$ cat src/rtl/framing_pkg.sv
// rtl/framing_pkg.sv - shared framing constants, state encoding and escape rule (honours FRAMER_ESCAPE_START_EN)
package framing_pkg;

    // Default delimiter values, shared with the receive-side deframer.
    localparam logic [7:0] ESCAPE_BYTE_DEF = 8'h7F;
    localparam logic [7:0] START_BYTE_DEF  = 8'h7D;
    localparam logic [7:0] STOP_BYTE_DEF   = 8'h7E;

    // When set, payload bytes equal to START are escaped too, so a receiver
    // can resynchronise on any raw START it sees on the link.
`ifdef FRAMER_ESCAPE_START_EN
    localparam logic ESCAPE_START = 1'b1;
`else
    localparam logic ESCAPE_START = 1'b0;
`endif

    typedef enum logic [1:0] {
        IDLE = 2'd0,
        DATA = 2'd1,
        ESC  = 2'd2,
        STOP = 2'd3
    } state_t;

    // A payload byte must be prefixed with ESCAPE when it collides with a
    // byte the receiver treats as framing.
    function automatic logic needs_escape(
        input logic [7:0] b,
        input logic [7:0] esc_b,
        input logic [7:0] start_b,
        input logic [7:0] stop_b
    );
        return (b == esc_b) || (b == stop_b) || (ESCAPE_START && (b == start_b));
    endfunction

endpackage

$ cat src/rtl/axi4s_framer.sv
// rtl/axi4s_framer.sv - AXI4-Stream byte framer: START, escaped payload, STOP (option: FRAMER_ESCAPE_START_EN)
module axi4s_framer
    import framing_pkg::*;
#(
    parameter logic [7:0] ESCAPE_BYTE = ESCAPE_BYTE_DEF,
    parameter logic [7:0] START_BYTE  = START_BYTE_DEF,
    parameter logic [7:0] STOP_BYTE   = STOP_BYTE_DEF
) (
    input  logic       aclk,
    input  logic       areset,
    input  logic       target_tvalid,
    output logic       target_tready,
    input  logic [7:0] target_tdata,
    input  logic       target_tlast,
    output logic       initiator_tvalid,
    input  logic       initiator_tready,
    output logic [7:0] initiator_tdata,
    output logic       initiator_tlast
);

    state_t     state_q, state_d;
    logic       tvalid_q, tvalid_d;
    logic [7:0] tdata_q, tdata_d;
    logic       tlast_q, tlast_d;
    logic       out_free;
    logic       needs_esc;

    assign out_free  = !tvalid_q || initiator_tready;
    assign needs_esc = needs_escape(target_tdata, ESCAPE_BYTE, START_BYTE, STOP_BYTE);

    // ESC consumes the byte that DATA refused; the input is held stable by the
    // upstream handshake, so no local copy of it is kept.
    assign target_tready = out_free && (((state_q == DATA) && !needs_esc) || (state_q == ESC));

    assign initiator_tvalid = tvalid_q;
    assign initiator_tdata  = tdata_q;
    assign initiator_tlast  = tlast_q;

    // Next-state and output-slot load; everything holds while the slot is occupied and stalled.
    always_comb begin
        state_d  = state_q;
        tvalid_d = tvalid_q;
        tdata_d  = tdata_q;
        tlast_d  = tlast_q;
        if (out_free) begin
            tvalid_d = 1'b0;
            tlast_d  = 1'b0;
            case (state_q)
                IDLE: begin
                    if (target_tvalid) begin
                        tvalid_d = 1'b1;
                        tdata_d  = START_BYTE;
                        state_d  = DATA;
                    end
                end
                DATA: begin
                    if (target_tvalid) begin
                        tvalid_d = 1'b1;
                        if (needs_esc) begin
                            tdata_d = ESCAPE_BYTE;
                            state_d = ESC;
                        end else begin
                            tdata_d = target_tdata;
                            state_d = target_tlast ? STOP : DATA;
                        end
                    end
                end
                ESC: begin
                    if (target_tvalid) begin
                        tvalid_d = 1'b1;
                        tdata_d  = target_tdata;
                        state_d  = target_tlast ? STOP : DATA;
                    end
                end
                STOP: begin
                    tvalid_d = 1'b1;
                    tdata_d  = STOP_BYTE;
                    tlast_d  = 1'b1;
                    state_d  = IDLE;
                end
            endcase
        end
    end

    // FSM and output slot registers; reset drops any partial frame.
    always_ff @(posedge aclk) begin
        if (areset) begin
            state_q  <= IDLE;
            tvalid_q <= 1'b0;
            tdata_q  <= 8'h00;
            tlast_q  <= 1'b0;
        end else begin
            state_q  <= state_d;
            tvalid_q <= tvalid_d;
            tdata_q  <= tdata_d;
            tlast_q  <= tlast_d;
        end
    end

endmodule

$ cat config.mk
export PLATFORM = ihp-sg13g2
export DESIGN_NAME = axi4s_framer
export DESIGN_NICKNAME = d
export VERILOG_FILES = /design/src/rtl/framing_pkg.sv /design/src/rtl/axi4s_framer.sv
export SDC_FILE = /design/constraint.sdc
export NUM_CORES = 1
export LEC_CHECK = 0
export ABC_AREA = 1
export BUFFER_PORTS_ARGS = -buffer_cell sg13g2_buf_4
export CELL_PAD_IN_SITES_DETAIL_PLACEMENT = 0
export CELL_PAD_IN_SITES_GLOBAL_PLACEMENT = 2
export CORE_AREA = 18 18 81 84
export CTS_BUF_LIST = sg13g2_buf_4
export CTS_CLUSTER_SIZE = 8
export DETAILED_ROUTE_END_ITERATION = 7
export DIE_AREA = 0 0 99 102
export PLACE_DENSITY = 0.87
export SYNTH_ARGS = -nofsm -noshare
export SYNTH_HDL_FRONTEND = slang
export SYNTH_SLANG_ARGS = --single-unit
$ cat constraint.sdc
create_clock -name aclk -period 1 [get_ports aclk]
set_clock_uncertainty 0.1 [all_clocks]
set_input_delay 0.05 -clock aclk [delete_from_list [all_inputs] [get_ports aclk]]
set_output_delay 0.05 -clock aclk [all_outputs]
set_load 0.005 [all_outputs]
Word level (Yosys, flattened, before mapping):

Index checks and enable logic that the tools add are counted.

* register bits after elaboration: 12
* bits of input ports: 13
* output and inout bits: 11

* eq/ne operators: 8
* mux-type cells: 14
* reduce and logical (&&, ||, !) cells: 10

Operators by type and width (count)
* $mux 8: 4
* $pmux 8 s4: 1
* $eq 8x7->1 const B: 2
* $mux 2: 5
* $pmux 2 s4: 1
* $ne 2x2->1 const B: 3
* $eq 2x2->1 const B: 2
* $reduce_and 4->1: 1
* $logic_or 1x1->1: 3
* $reduce_or 3->1: 1
* $eq 2x1->1 const B: 1
* $logic_and 1x1->1: 2
* $logic_not 1->1: 2
* $logic_not 2->1: 1
* $mux 1: 2
* $pmux 1 s2: 1

Longest topological paths before layout:

Gate-level depths: netlist (run 1).

* word-level depth: 6
* depth in mapped cells: 9
* gate-level depth less buffers: 9

Least setup slack after synthesis (run 1):

OpenSTA, ideal clock, no wires.

* path kind: register -> register
* start point: reg state_q[0]
* end point: reg tdata_q[0] (netlist: initiator_tdata[0])
* library setup time: 121 ps
* arrival time: 710 ps
* data required time: 779 ps
* setup slack: 69 ps
* cell stages (with the launch flop): 8
* buffers on the path: 0
* cells stage by stage: dfrbpq_1 -> nand2_2 -> a21oi_2 -> inv_4 -> nor2_2 -> nand2_2 -> nor2_2 -> nor2_1

* word-level cells in the longest chain between the ends: 3
* elaborated cells on any way between the ends: 9
* classes of those cells: eq/ne (6); mux (1); reduce/logical (2)

Ends and longest elaborated chain
* from (decl): RTL line axi4s_framer.sv:21 `state_t state_q, state_d;`
* from (signal assigned): RTL line axi4s_framer.sv:93 `state_q <= state_d;`
* $eq 2x2->1, or another cell as far along: RTL line axi4s_framer.sv:48 `case (state_q)`
* $ne 2x2->1 (no source line)
* $reduce_and 4->1 (no source line)
* to (signal assigned): RTL line axi4s_framer.sv:95 `tdata_q <= tdata_d;`
* to (decl): RTL line axi4s_framer.sv:23 `logic [7:0] tdata_q, tdata_d;`

Several ways; a longest one is shown, not always the timed one.
A chain may end at the register's enable or synchronous reset.

Final worst setup path (run 1):

* start point: reg state_q[0]
* end point: out target_tready

* word-level cells in the longest chain between the ends: 4
* elaborated cells on any way between the ends: 5
* classes of those cells: eq/ne (2); reduce/logical (3)

Ends and longest elaborated chain
* $eq 2x1->1: RTL line axi4s_framer.sv:33 `assign target_tready = out_free && (((state_q == DATA) && !needs_esc) || (state_q == ESC));`
* $logic_and 1x1->1: RTL line axi4s_framer.sv:33
* $logic_or 1x1->1 *: RTL line axi4s_framer.sv:33
* $logic_and 1x1->1 *: RTL line axi4s_framer.sv:33
* to (decl): RTL line axi4s_framer.sv:12 `output logic target_tready,`

Mark *: on every way between the ends. The rest lies on a longest branch, timed or not.

==> impl_results.md, run 1 <==
* Cell Rows at 17
* Initial antenna violation count at 0
* Multi-input logic area at 421 sq um
* Crit Path Max Fanout at 5
* GP Congestion at 0.519
* Clock insertion delay at the later pin of the skew report at 170 ps
* Int Pwr at 0.000916 W
* Minimum clock period after layout at 966 ps
* Post-synth top area cell: dfrbpq_1
* Layout cell share with drive strength beyond 1 at 32.6%
* Die Span Y at 102 microns
* Vias per std cell at 4.79
* Largest net degree at the start of global routing at 7
* Gate Count Post-Synth at 77
* Yosys warning count at 1
* Final HPWL DP at 2.01 mm
* Die area at 0.0101 sq mm
* #FFs+latches synth at 12
* Setup total negative slack at 0 ps
* Worst Path Arrival at 820 ps
* Net Sw Frac at 17.0%
* CTS max path bufs at 2
* PD cells at 599 mW/mm^2
* Worst min-delay path class: in -> reg
* Final antenna-violating net count at 0
* Post-DP Area at 0.00159 sq mm
* Initial core utilization at 27.8%
* Yosys cell types at 17
* Post-synthesis sequential area ratio at 52.8%
* Req. time, crit path at 850 ps
* Mean Syn Cell Area at 14.5 sq um
* Final period utilization at 96.6%
* Worst Max-Slew Pin Slew at 165 ps
* Area contributors post-synth: dfrbpq_1 (53%), a21oi_1 (9.0%), o21ai_1 (8.1%)
* Wire length of the first global-routing pass at 4.26 mm
* Vias at 646
* Layout Cells excl Fill at 135
* Hold Fails Final Rpt at 0
* Startpoint types: flip-flop
* Worst VDD drop at 4140 uV
* CTS tree: done
* Core area at 0.00401 sq mm
* DRT Metal2 WL at 1.35 mm
* Number of max-cap violations at 0
* Fillers at 261
* Wire length on Metal4 at 61 microns
* Sequential Power Share at 64.0%
* # IOs at 24
* Layout net count at 150
* Num tapcells at 0
* Pre-CTS setup slack at 0.634 ps
* Gr usage total at 4.05%
* Status: complete, no violations
* Number of CTS-inserted buffers at 3
* Fin. max-slew vios at 0
* Max-fanout violation count at 0
* Clock root buffer: buf_4
* Inst Count DP at 117
* First DRT Iteration DRCs at 97
* Slew headroom at 93.4%
* Share of the synthesized area in the top cell type at 52.8%
* # diodes at 0
* Number of I/O port buffers at 23
* Post-layout util at 46.0%
* Highest Clock Rate at 1.04 GHz
* Clock power frac at 18.8%
* Clock transition at path regs at 40 ps
* Final setup violation count at 0
* Mapped Area at 0.00111 sq mm
* Wirelength per Cell at 18.9 microns
* Psw at 0.000187 W
* Final worst slack at 34.1 ps
* Combinational share of power at 17.3%
* Clock sink total at 12
* Max H-tree Level at 1
* DRT Wirelength at 2.56 mm
* Metal3 WL at 1.14 mm
* Pleak at 146 nW
* Area Growth Syn to Fin at 65.5%
* Sequential Area at 591 sq um
* Design area at 0.00184 sq mm
* Setup CP Type: reg -> out
* DRC violations left at 0
* GR Overflow Total at 0
* First drt pass iteration count at 4
* Worst Setup End Kind: primary output
* Vias in the first global route at 692
* RSZ-0062 raised after global routing: yes
* Chip width at 99 microns
layout make-up:
cell class / instances / area share, %
clock buffers: 3 / 2.36
multi-input cells: 47 / 22.8
inverters: 17 / 5.61
flip-flops and latches: 12 / 32.1
repair buffers: 44 / 32.4
tie cells: 12 / 4.72
repair_timing:
action / in CTS / in global routing
endpoints found under the hold margin: 8 / 0
setup buffers: 1 / 6
endpoints found under the setup margin: 3 / 7
cloned: 0 / 0
hold buffers: 8 / 0
gates resized for setup: 2 / 7
pin swaps: 1 / 2
power by group through the flow:
stage | registers (W) | logic (W) | clock network [W]
5_1_grt | 0.000708 | 0.000212 | 0.000243
4_1_cts | 0.000706 | 0.000174 | 0.000218
3_5_place_dp | 0.000712 | 0.000154 | 0
6_report | 0.000706 | 0.000191 | 0.000207
2_1_floorplan | 0.000708 | 0.0000574 | 0
3_3_place_gp | 0.000712 | 0.000152 | 0
worst max-delay path, cell delays in order, from the launching register on:
cell      delay [ps]
dfrbpq_2         220
nor2_2            50
inv_2             30
buf_2             70
nand3_1          100
nor2_1            80
buf_4            100
cells by family after synthesis:
logic type,after synthesis,share of synthesized area [%]
AOI/OAI and AO/OA,22,18.4
buffers and inverters,17,9.12
DFF,12,52.8
other,1,0.651
and+or+nand+nor,25,19.1
state kept, by name, indices dropped and copies added (netlist names):
name              count
state_q               2
initiator_tlast       1
initiator_tvalid      1
initiator_tdata       8
placed cells by master (no fill, tap or decap):
master and instances:
tiehi 12, buf_1 8, nand4_1 1, dfrbpq_2 2, nand2_1 10, nand3_1 2, inv_4 1, inv_1 13
buf_4 26, nor3_1 1, nand2b_1 1, inv_2 3, nor2_2 3, buf_8 2, buf_2 3, o21ai_1 10
nand2_2 3, dfrbpq_1 10, dlygate4sd3_1 8, a21oi_2 1, nor2_1 3, nor2b_1 1, a21oi_1 11
Yosys cell counts (all sizes together):
cell type / count
nor3: 1
nor2: 6
nand4: 1
nand3: 2
nand2b: 1
a21oi: 12
o21ai: 10
nor2b: 1
tiehi: 1
nand2: 13
dfrbpq: 12
inv: 17
metrics by stage:
step	total power [W]	hold WS, ps
2_1_floorplan	0.000766	2.72
3_3_place_gp	0.000864	90.5
3_5_place_dp	0.000866	92.7
4_1_cts	0.00110	12.0
5_1_grt	0.00116	24.6
6_report	0.00110	21.5
routing by layer:
| layer | part of all wire, % | global-route usage, % | vias up |
|---|---|---|---|
| Metal1 | - | - | 359 |
| Metal5 | 0.12 | 0 | - |
| Metal3 | 45 | 6.17 | 16 |
| Metal4 | 2.4 | 0 | 2 |
| Metal2 | 53 | 10.4 | 269 |
path summary, 6_finish.rpt:
kind | startpoint | endpoint | slack, ps | cells after the start
hold reg to reg | initiator_tlast | initiator_tlast | 190 | 2
setup / recovery | state_q[0] | target_tready | 30 | 6
setup reg to reg | state_q[0] | initiator_tdata[3] | 50 | 5
hold / removal | target_tdata[1] | initiator_tdata[1] | 20 | 3
Note: power is estimated with default switching activity, not from simulation.
==> run 2: changes to the inputs <==
CTS_BUF_LIST = unset   (was sg13g2_buf_4)
==> run 2 against run 1 <==
  * Cell area rose by 0.69%
  * Setup slack got worse by 25 ps
  * Core utilization up 0.32 points
  * Hold slack improved by 8.7 ps
  * Combinational power up 2%
  * Wire length increased by 0.31%
  * Die area unchanged
  * Critical path depth stayed put
  * Non-clock buffer count grew 3
  * Sequential share of layout area shrank 0.22 points
  * Critical path type unchanged
==> impl_results.md, run 2 (synthesized netlist as in run 1, its figures left out) <==
* Layout cell share with drive strength beyond 1 at 31.2% (was 32.6%)
* Status: complete, no violations (unchanged)
* Vias at 653 (was 646)
* Crit path capture: target_tready (unchanged)
* Initial core utilization at 27.8% (unchanged)
* Number of I/O port buffers at 23 (unchanged)
* Worst Max-Slew Pin Slew at 167 ps (was 165 ps)
* Max-fanout violation count at 0 (unchanged)
* Worst Setup End Kind: primary output (unchanged)
* Core area at 0.00401 sq mm (unchanged)
* Layout net count at 153 (was 150)
* DRT Wirelength at 2.56 mm (about the same)
* Minimum clock period after layout at 991 ps (was 966 ps)
* Slowest cell on the critical path: dfrbpq_2 (unchanged)
* Register-to-Register Path Depth at 5 (unchanged)
* Worst-path cell chain: nor2_2, inv_2, buf_2, nand3_1, nor2_1, buf_4 (unchanged)
* Setup CP Type: reg -> out (unchanged)
* Req. time, crit path at 850 ps (about the same)
* Wire length of the first global-routing pass at 4.27 mm (was 4.26 mm)
* Initial antenna violation count at 0 (unchanged)
* Pleak at 146 nW (about the same)
* Commonest non-fill, non-tap cell in the layout: buf_4 (unchanged)
* Clock root buffer: buf_2 (was buf_4)
* Num tapcells at 0 (unchanged)
* Top delay family on crit path: simple AND/OR/NAND/NOR gates (unchanged)
* RSZ-0062 raised after global routing: yes (unchanged)
* Post-DP Area at 0.00159 sq mm (unchanged)
* Highest Clock Rate at 1.01 GHz (was 1.04 GHz)
* Crit Path Max Fanout at 5 (unchanged)
* Vias per std cell at 4.73 (was 4.79)
* Gr usage total at 3.98% (was 4.05%)
* GR Overflow Total at 0 (unchanged)
* CP max stage delay at 230 ps (was 220 ps)
* Final antenna-violating net count at 0 (unchanged)
* Number of max-cap violations at 0 (unchanged)
* Vias in the first global route at 702 (was 692)
* Critical path origin: state_q[0] (unchanged)
* DRC violations left at 0 (unchanged)
* Clock transition at path regs at 70 ps (was 40 ps)
* Wire length on Metal4 at 25 microns (was 61 microns)
* Clock sink total at 12 (unchanged)
* Slew headroom at 93.3% (was 93.4%)
* Worst Path Arrival at 840 ps (was 820 ps)
* Hold path depth at 5 (was 3)
* Leading cell types in the layout, fill and taps excluded: buf_4 (23), inv_1 (13), tiehi (12) (was buf_4 (26), inv_1 (13), tiehi (12))
* DRT Metal2 WL at 1.38 mm (was 1.35 mm)
* Die area at 0.0101 sq mm (unchanged)
* PD cells at 567 mW/mm^2 (was 599 mW/mm^2)
* CP Depth at 6 (unchanged)
* Number of flip-flops in the largest register at 8 (unchanged)
* First DRT Iteration DRCs at 53 (was 97)
* Area Growth Syn to Fin at 66.6% (was 65.5%)
* Cell Rows at 17 (unchanged)
* Number of CTS-inserted buffers at 3 (unchanged)
* Chip width at 99 microns (unchanged)
* Max H-tree Level at 1 (unchanged)
* # IOs at 24 (unchanged)
* GP Congestion at 0.519 (unchanged)
* Metal3 WL at 1.15 mm (was 1.14 mm)
* CTS max path bufs at 2 (unchanged)
* Setup total negative slack at 0 ps (unchanged)
* Clock insertion delay at the later pin of the skew report at 170 ps (about the same)
* Hold Fails Final Rpt at 0 (unchanged)
* R2R Setup Slk at 60 ps (was 50 ps)
* Startpoint types: flip-flop (unchanged)
* Final HPWL DP at 2.01 mm (unchanged)
* Max Used Layer: Metal5 (unchanged)
* Final setup violation count at 0 (unchanged)
* Die Span Y at 102 microns (unchanged)
* # diodes at 0 (unchanged)
* Worst min-delay path class: in -> reg (unchanged)
* Design area at 0.00186 sq mm (was 0.00184 sq mm)
* Wirelength per Cell at 18.6 microns (was 18.9 microns)
* Crit path buf inv count at 3 (unchanged)
* RR Endpoint: initiator_tdata[3] (unchanged)
* Largest net degree at the start of global routing at 7 (unchanged)
* Worst VDD drop at 4090 uV (was 4140 uV)
* Start of the worst register-to-register path: state_q[0] (unchanged)
* CTS tree: done (unchanged)
* First drt pass iteration count at 4 (unchanged)
* Final period utilization at 99.1% (was 96.6%)
* Fin. max-slew vios at 0 (unchanged)
-- run 2: changes by cell type in the layout (fill, tap and decap cells not counted) --
cell,before,now
buf_1,8,11
buf_4,26,23
buf_2,3,5
dlygate4sd3_1,8,9
-- run 2: where the power goes --
| group | internal, W | switching [W] |
|---|---|---|
| logic | 0.000119 | 0.0000757 |
| registers | 0.000686 | 0.0000160 |
| clock network | 0.0000601 | 0.0000952 |
| total | 0.000865 | 0.000187 |
-- run 2: layer usage --
layer / track usage (%) / vias to the layer above
Metal5: 0 / -
Metal4: 0 / 2
Metal3: 6.21 / 12
Metal2: 10.1 / 275
Metal1: - / 364
-- run 2: what timing repair did --
action,4_1_cts,5_1_grt
gates cloned,0,0
pin swaps,1,5
resized for setup,2,6
setup buffers,4,5
hold endpoints to repair,8,1
hold buffers,8,1
endpoints found under the setup margin,5,9
-- run 2: layout make-up --
| class | instances | area (sq um) |
|---|---|---|
| fillers | 257 | 2150 |
| repair buffers | 47 | 626 |
| flip-flops and latches | 12 | 591 |
| multi-input cells | 47 | 421 |
| inverters | 17 | 103 |
| tie cells | 12 | 87.1 |
| clock buffers | 3 | 27.2 |
-- run 2: per-stage QoR --
stage                     setup WS (ps)  utilization [%]  std cells  power, W  hold slack (ps)
final                              8.98             46.3        138   0.00105             30.1
after global routing              -82.1             46.3        138   0.00111             24.1
after CTS                          3.36             44.3        132   0.00104             10.7
after detailed placement          0.634             39.6        117  0.000866             92.7
after global placement             23.3             39.6        117  0.000864             90.5
after floorplan                    69.2                -         88  0.000766             2.72
-- run 2: worst min-delay path by stage --
stage	startpoint	to
2_1_floorplan	areset	initiator_tdata[7]
3_3_place_gp	areset	initiator_tdata[7]
3_5_place_dp	areset	initiator_tdata[7]
4_1_cts	target_tdata[1]	initiator_tdata[1]
5_1_grt	target_tlast	state_q[1]
6_report	target_tlast	state_q[1]
-- run 2: tightest hold or removal path, stage by stage --
cell and delay, ps:
buf_4 60, inv_1 30, nand2_1 50, nand2_1 40, a21oi_1 50
==> run 3: changes to the inputs <==
ABC_AREA = unset   (was 1)
CTS_CLUSTER_DIAMETER = 60   (was unset)
PLACE_DENSITY = 0.89   (was 0.87)
==> run 3 against run 2 <==
  * Synthesized area rose by 6.8%
  * Non-clock buffer count fell by 11
  * Synthesized cell count is 1.3% higher
  * Clock power about the same
  * Global-route usage fell by 0.22 points
  * Hold slack worse by 21 ps
  * Sequential share of layout area up 0.64 points
  * Via count is 1.1% lower
==> impl_results.md, run 3 <==
* Post-synth top area cell: dfrbpq_1 (unchanged)
* Share of the synthesized area in the top cell type at 49.4% (was 52.8%)
* Die Span Y at 102 microns (unchanged)
* Busiest layer in global routing: Metal2 (unchanged)
* Yosys warning count at 1 (unchanged)
* Cell Rows at 17 (unchanged)
* Chip width at 99 microns (unchanged)
* Worst min-delay path class: in -> reg (unchanged)
* Crit path capture: initiator_tdata[1] (was target_tready)
* R2R Setup Slk at 8 ps (was 60 ps)
* Area contributors post-synth: dfrbpq_1 (49%), nor3_1 (8.4%), nor2_1 (6.7%) (was dfrbpq_1 (53%), a21oi_1 (9.0%), o21ai_1 (8.1%))
* GR Overflow Total at 0 (unchanged)
* Fin. max-slew vios at 0 (unchanged)
* Minimum clock period after layout at 992 ps (was 991 ps)
* Critical path origin: target_tvalid (was state_q[0])
* Layout cell share with drive strength beyond 1 at 36.0% (was 31.2%)
* Metal3 Use GR at 5.95% (was 6.21%)
* Yosys cell types at 27 (was 17)
* WHS at 8.69 ps (was 30.1 ps)
* Final setup violation count at 0 (unchanged)
* Number of max-cap violations at 0 (unchanged)
* Max H-tree Level at 1 (unchanged)
* Net Sw Frac at 17.9% (was 17.8%)
* Final period utilization at 99.2% (was 99.1%)
* Die area at 0.0101 sq mm (unchanged)
* Slew headroom at 93.3% (about the same)
* Slowest cell on the critical path: dlygate4sd3_1 (was dfrbpq_2)
* Startpoint types: primary input (was flip-flop)
* Sequential Power Share at 67.0% (was 66.7%)
* # diodes at 0 (unchanged)
* Worst Max-Slew Pin Slew at 169 ps (was 167 ps)
* Crit path buf inv count at 2 (was 3)
* Setup total negative slack at 0 ps (unchanged)
* Clock root buffer: buf_2 (unchanged)
* Req. time, crit path at 950 ps (was 850 ps)
* Fillers at 263 (was 257)
* CP max stage delay at 350 ps (was 230 ps)
* Top delay family on crit path: buffers and inverters (was simple AND/OR/NAND/NOR gates)
* GP Congestion at 0.490 (was 0.519)
* Vias in the first global route at 703 (was 702)
* # IOs at 24 (unchanged)
* CP Depth at 6 (unchanged)
* Number of flip-flops in the largest register at 8 (unchanged)
* Area Growth Syn to Fin at 53.4% (was 66.6%)
* Register-to-Register Path Depth at 5 (unchanged)
* Leading cell types in the layout, fill and taps excluded: buf_4 (23), tiehi (12), nor2_1 (10) (was buf_4 (23), inv_1 (13), tiehi (12))
* Top cells by count, synth: dfrbpq_1 (12), nor2_1 (11), nor3_1 (11) (was inv_1 (14), dfrbpq_1 (12), a21oi_1 (11))
* DRC violations left at 0 (unchanged)
* Commonest non-fill, non-tap cell in the layout: buf_4 (unchanged)
* Gate Count Post-Synth at 78 (was 77)
* Worst VDD drop at 4500 uV (was 4090 uV)
* First drt pass iteration count at 4 (unchanged)
* Post-synthesis sequential area ratio at 49.4% (was 52.8%)
* Post-synth top flop: dfrbpq_1 (unchanged)
* CTS tree: done (unchanged)
* Initial core utilization at 29.7% (was 27.8%)
* CTS max path bufs at 2 (unchanged)
* Gr usage total at 3.77% (was 3.98%)
* Start of the worst register-to-register path: state_q[1] (was state_q[0])
* Clock power frac at 15.0% (was 14.8%)
* Wire length of the first global-routing pass at 4.17 mm (was 4.27 mm)
* Hold Fails Final Rpt at 0 (unchanged)
* Num tapcells at 0 (unchanged)
* Number of I/O port buffers at 23 (unchanged)
* PD cells at 568 mW/mm^2 (was 567 mW/mm^2)
* Metal2 GRT Util at 9.45% (was 10.1%)
* Final worst slack at 8.28 ps (was 8.98 ps)
* Final HPWL DP at 2.15 mm (was 2.01 mm)
* Setup CP Type: in -> reg (was reg -> out)
* Crit-path most repeated cell: a21oi_2
* Highest Clock Rate at 1.01 GHz (about the same)
* Final antenna-violating net count at 0 (unchanged)
* DRT Wirelength at 2.62 mm (was 2.56 mm)
* #FFs+latches synth at 12 (unchanged)
* RR Endpoint: initiator_tdata[1] (was initiator_tdata[3])
* Mean Syn Cell Area at 15.3 sq um (was 14.5 sq um)
* Clock insertion delay at the later pin of the skew report at 170 ps (about the same)
* Worst Setup End Kind: flip-flop (was primary output)
* Clock sink total at 12 (unchanged)
* Combinational share of power at 18.0% (was 18.5%)
* Wirelength per Cell at 20.9 microns (was 18.6 microns)
* Most common cell in the synthesized netlist: dfrbpq_1 (was inv_1)
* Layout net count at 140 (was 153)
* Vias per std cell at 5.17 (was 4.73)
* Pleak at 146 nW (about the same)
* Total chip power at 0.00104 W (was 0.00105 W)
* Int Pwr at 0.000850 W (was 0.000865 W)
* Vias at 646 (was 653)
* Number of CTS-inserted buffers at 3 (unchanged)
* Initial antenna violation count at 0 (unchanged)
* Mapped Area at 0.00119 sq mm (was 0.00111 sq mm)
* Psw at 0.000186 W (was 0.000187 W)
* Clock transition at path regs at 70 ps (about the same)
* Worst-path cell chain: dlygate4sd3_1, buf_4, a21oi_2, or2_2, a21o_1, a21oi_2 (was nor2_2, inv_2, buf_2, nand3_1, nor2_1, buf_4)
* Status: complete, no violations (unchanged)
* Metal4 Use GR at 0% (unchanged)
* RSZ-0062 raised after global routing: yes (unchanged)
* Core area at 0.00401 sq mm (unchanged)
* Pre-CTS setup slack at 5.98 ps (was 0.634 ps)
* Max-fanout violation count at 0 (unchanged)
* First DRT Iteration DRCs at 61 (was 53)
* Largest net degree at the start of global routing at 9 (was 7)
* Worst Path Arrival at 940 ps (was 840 ps)
* Crit Path Max Fanout at 8 (was 5)
## run 3: per-stage QoR
step / instance area, sq um / std cells / utilization, %
after global routing: 1830 / 125 / 45.5
after floorplan: 1270 / 89 / -
final: 1830 / 125 / 45.5
after global placement: 1630 / 117 / 40.7
after CTS: 1710 / 123 / 42.7
after detailed placement: 1630 / 117 / 40.7
## run 3: worst min-delay path by stage
stage | from | to | cells past startpoint
finish | target_tlast | state_q[1] | 3
CTS | target_tlast | state_q[1] | 3
detailed placement | areset | initiator_tvalid | 2
global route | target_tdata[6] | initiator_tdata[6] | 3
floorplan | target_tvalid | state_q[1] | 2
global placement | areset | initiator_tvalid | 2
## run 3: cells by family (layout without fill, tap and decap cells)
| kind of cell | count (synthesis) | in the layout | share of synthesized area, % |
|---|---|---|---|
| compound gates | 13 | 13 | 10.7 |
| xor+xnor | 1 | 1 | 1.22 |
| buf+inv | 8 | 44 | 5.03 |
| flops | 12 | 12 | 49.4 |
| other cells | 1 | 12 | 0.610 |
| simple gates | 43 | 43 | 33.1 |
## run 3: worst register-to-register path, stage delays in order, from the launching register on
cell and delay, ps:
dfrbpq_2 220, buf_8 80, a21oi_2 80, or2_2 200
a21o_1 140, a21oi_2 50
## run 3: repair_timing
action / CTS / global route
hold buffers: 2 / 0
hold endpoints to repair: 6 / 0
gates resized for setup: 6 / 7
pin swaps: 0 / 6
endpoints found under the setup margin: 5 / 8
setup buffers: 1 / 2
## run 3: layout make-up
class                      instances  area [sq um]  area share (%)
timing repair buffer              36           528            28.9
inverter                           5          29.0            1.59
multi-input combinational         57           561            30.7
sequential                        12           593            32.5
clock buffer                       3          27.2            1.49
tie                               12          87.1            4.77
## run 3: power groups by stage
stage,logic (W),clock network [W],registers [W]
finish,0.000186,0.000155,0.000694
global route,0.000205,0.000184,0.000695
CTS,0.000164,0.000162,0.000692
detailed placement,0.000153,0,0.000704
global placement,0.000153,0,0.000703
floorplan,0.0000698,0,0.000701
## run 3: layer usage
| layer | share of wire (%) | routed length [microns] | vias up |
|---|---|---|---|
| Metal1 | - | - | 360 |
| Metal2 | 54 | 1420 | 280 |
| Metal3 | 43 | 1130 | 6 |
| Metal4 | 2.6 | 68 | 0 |
| Metal5 | 0 | 0 | - |
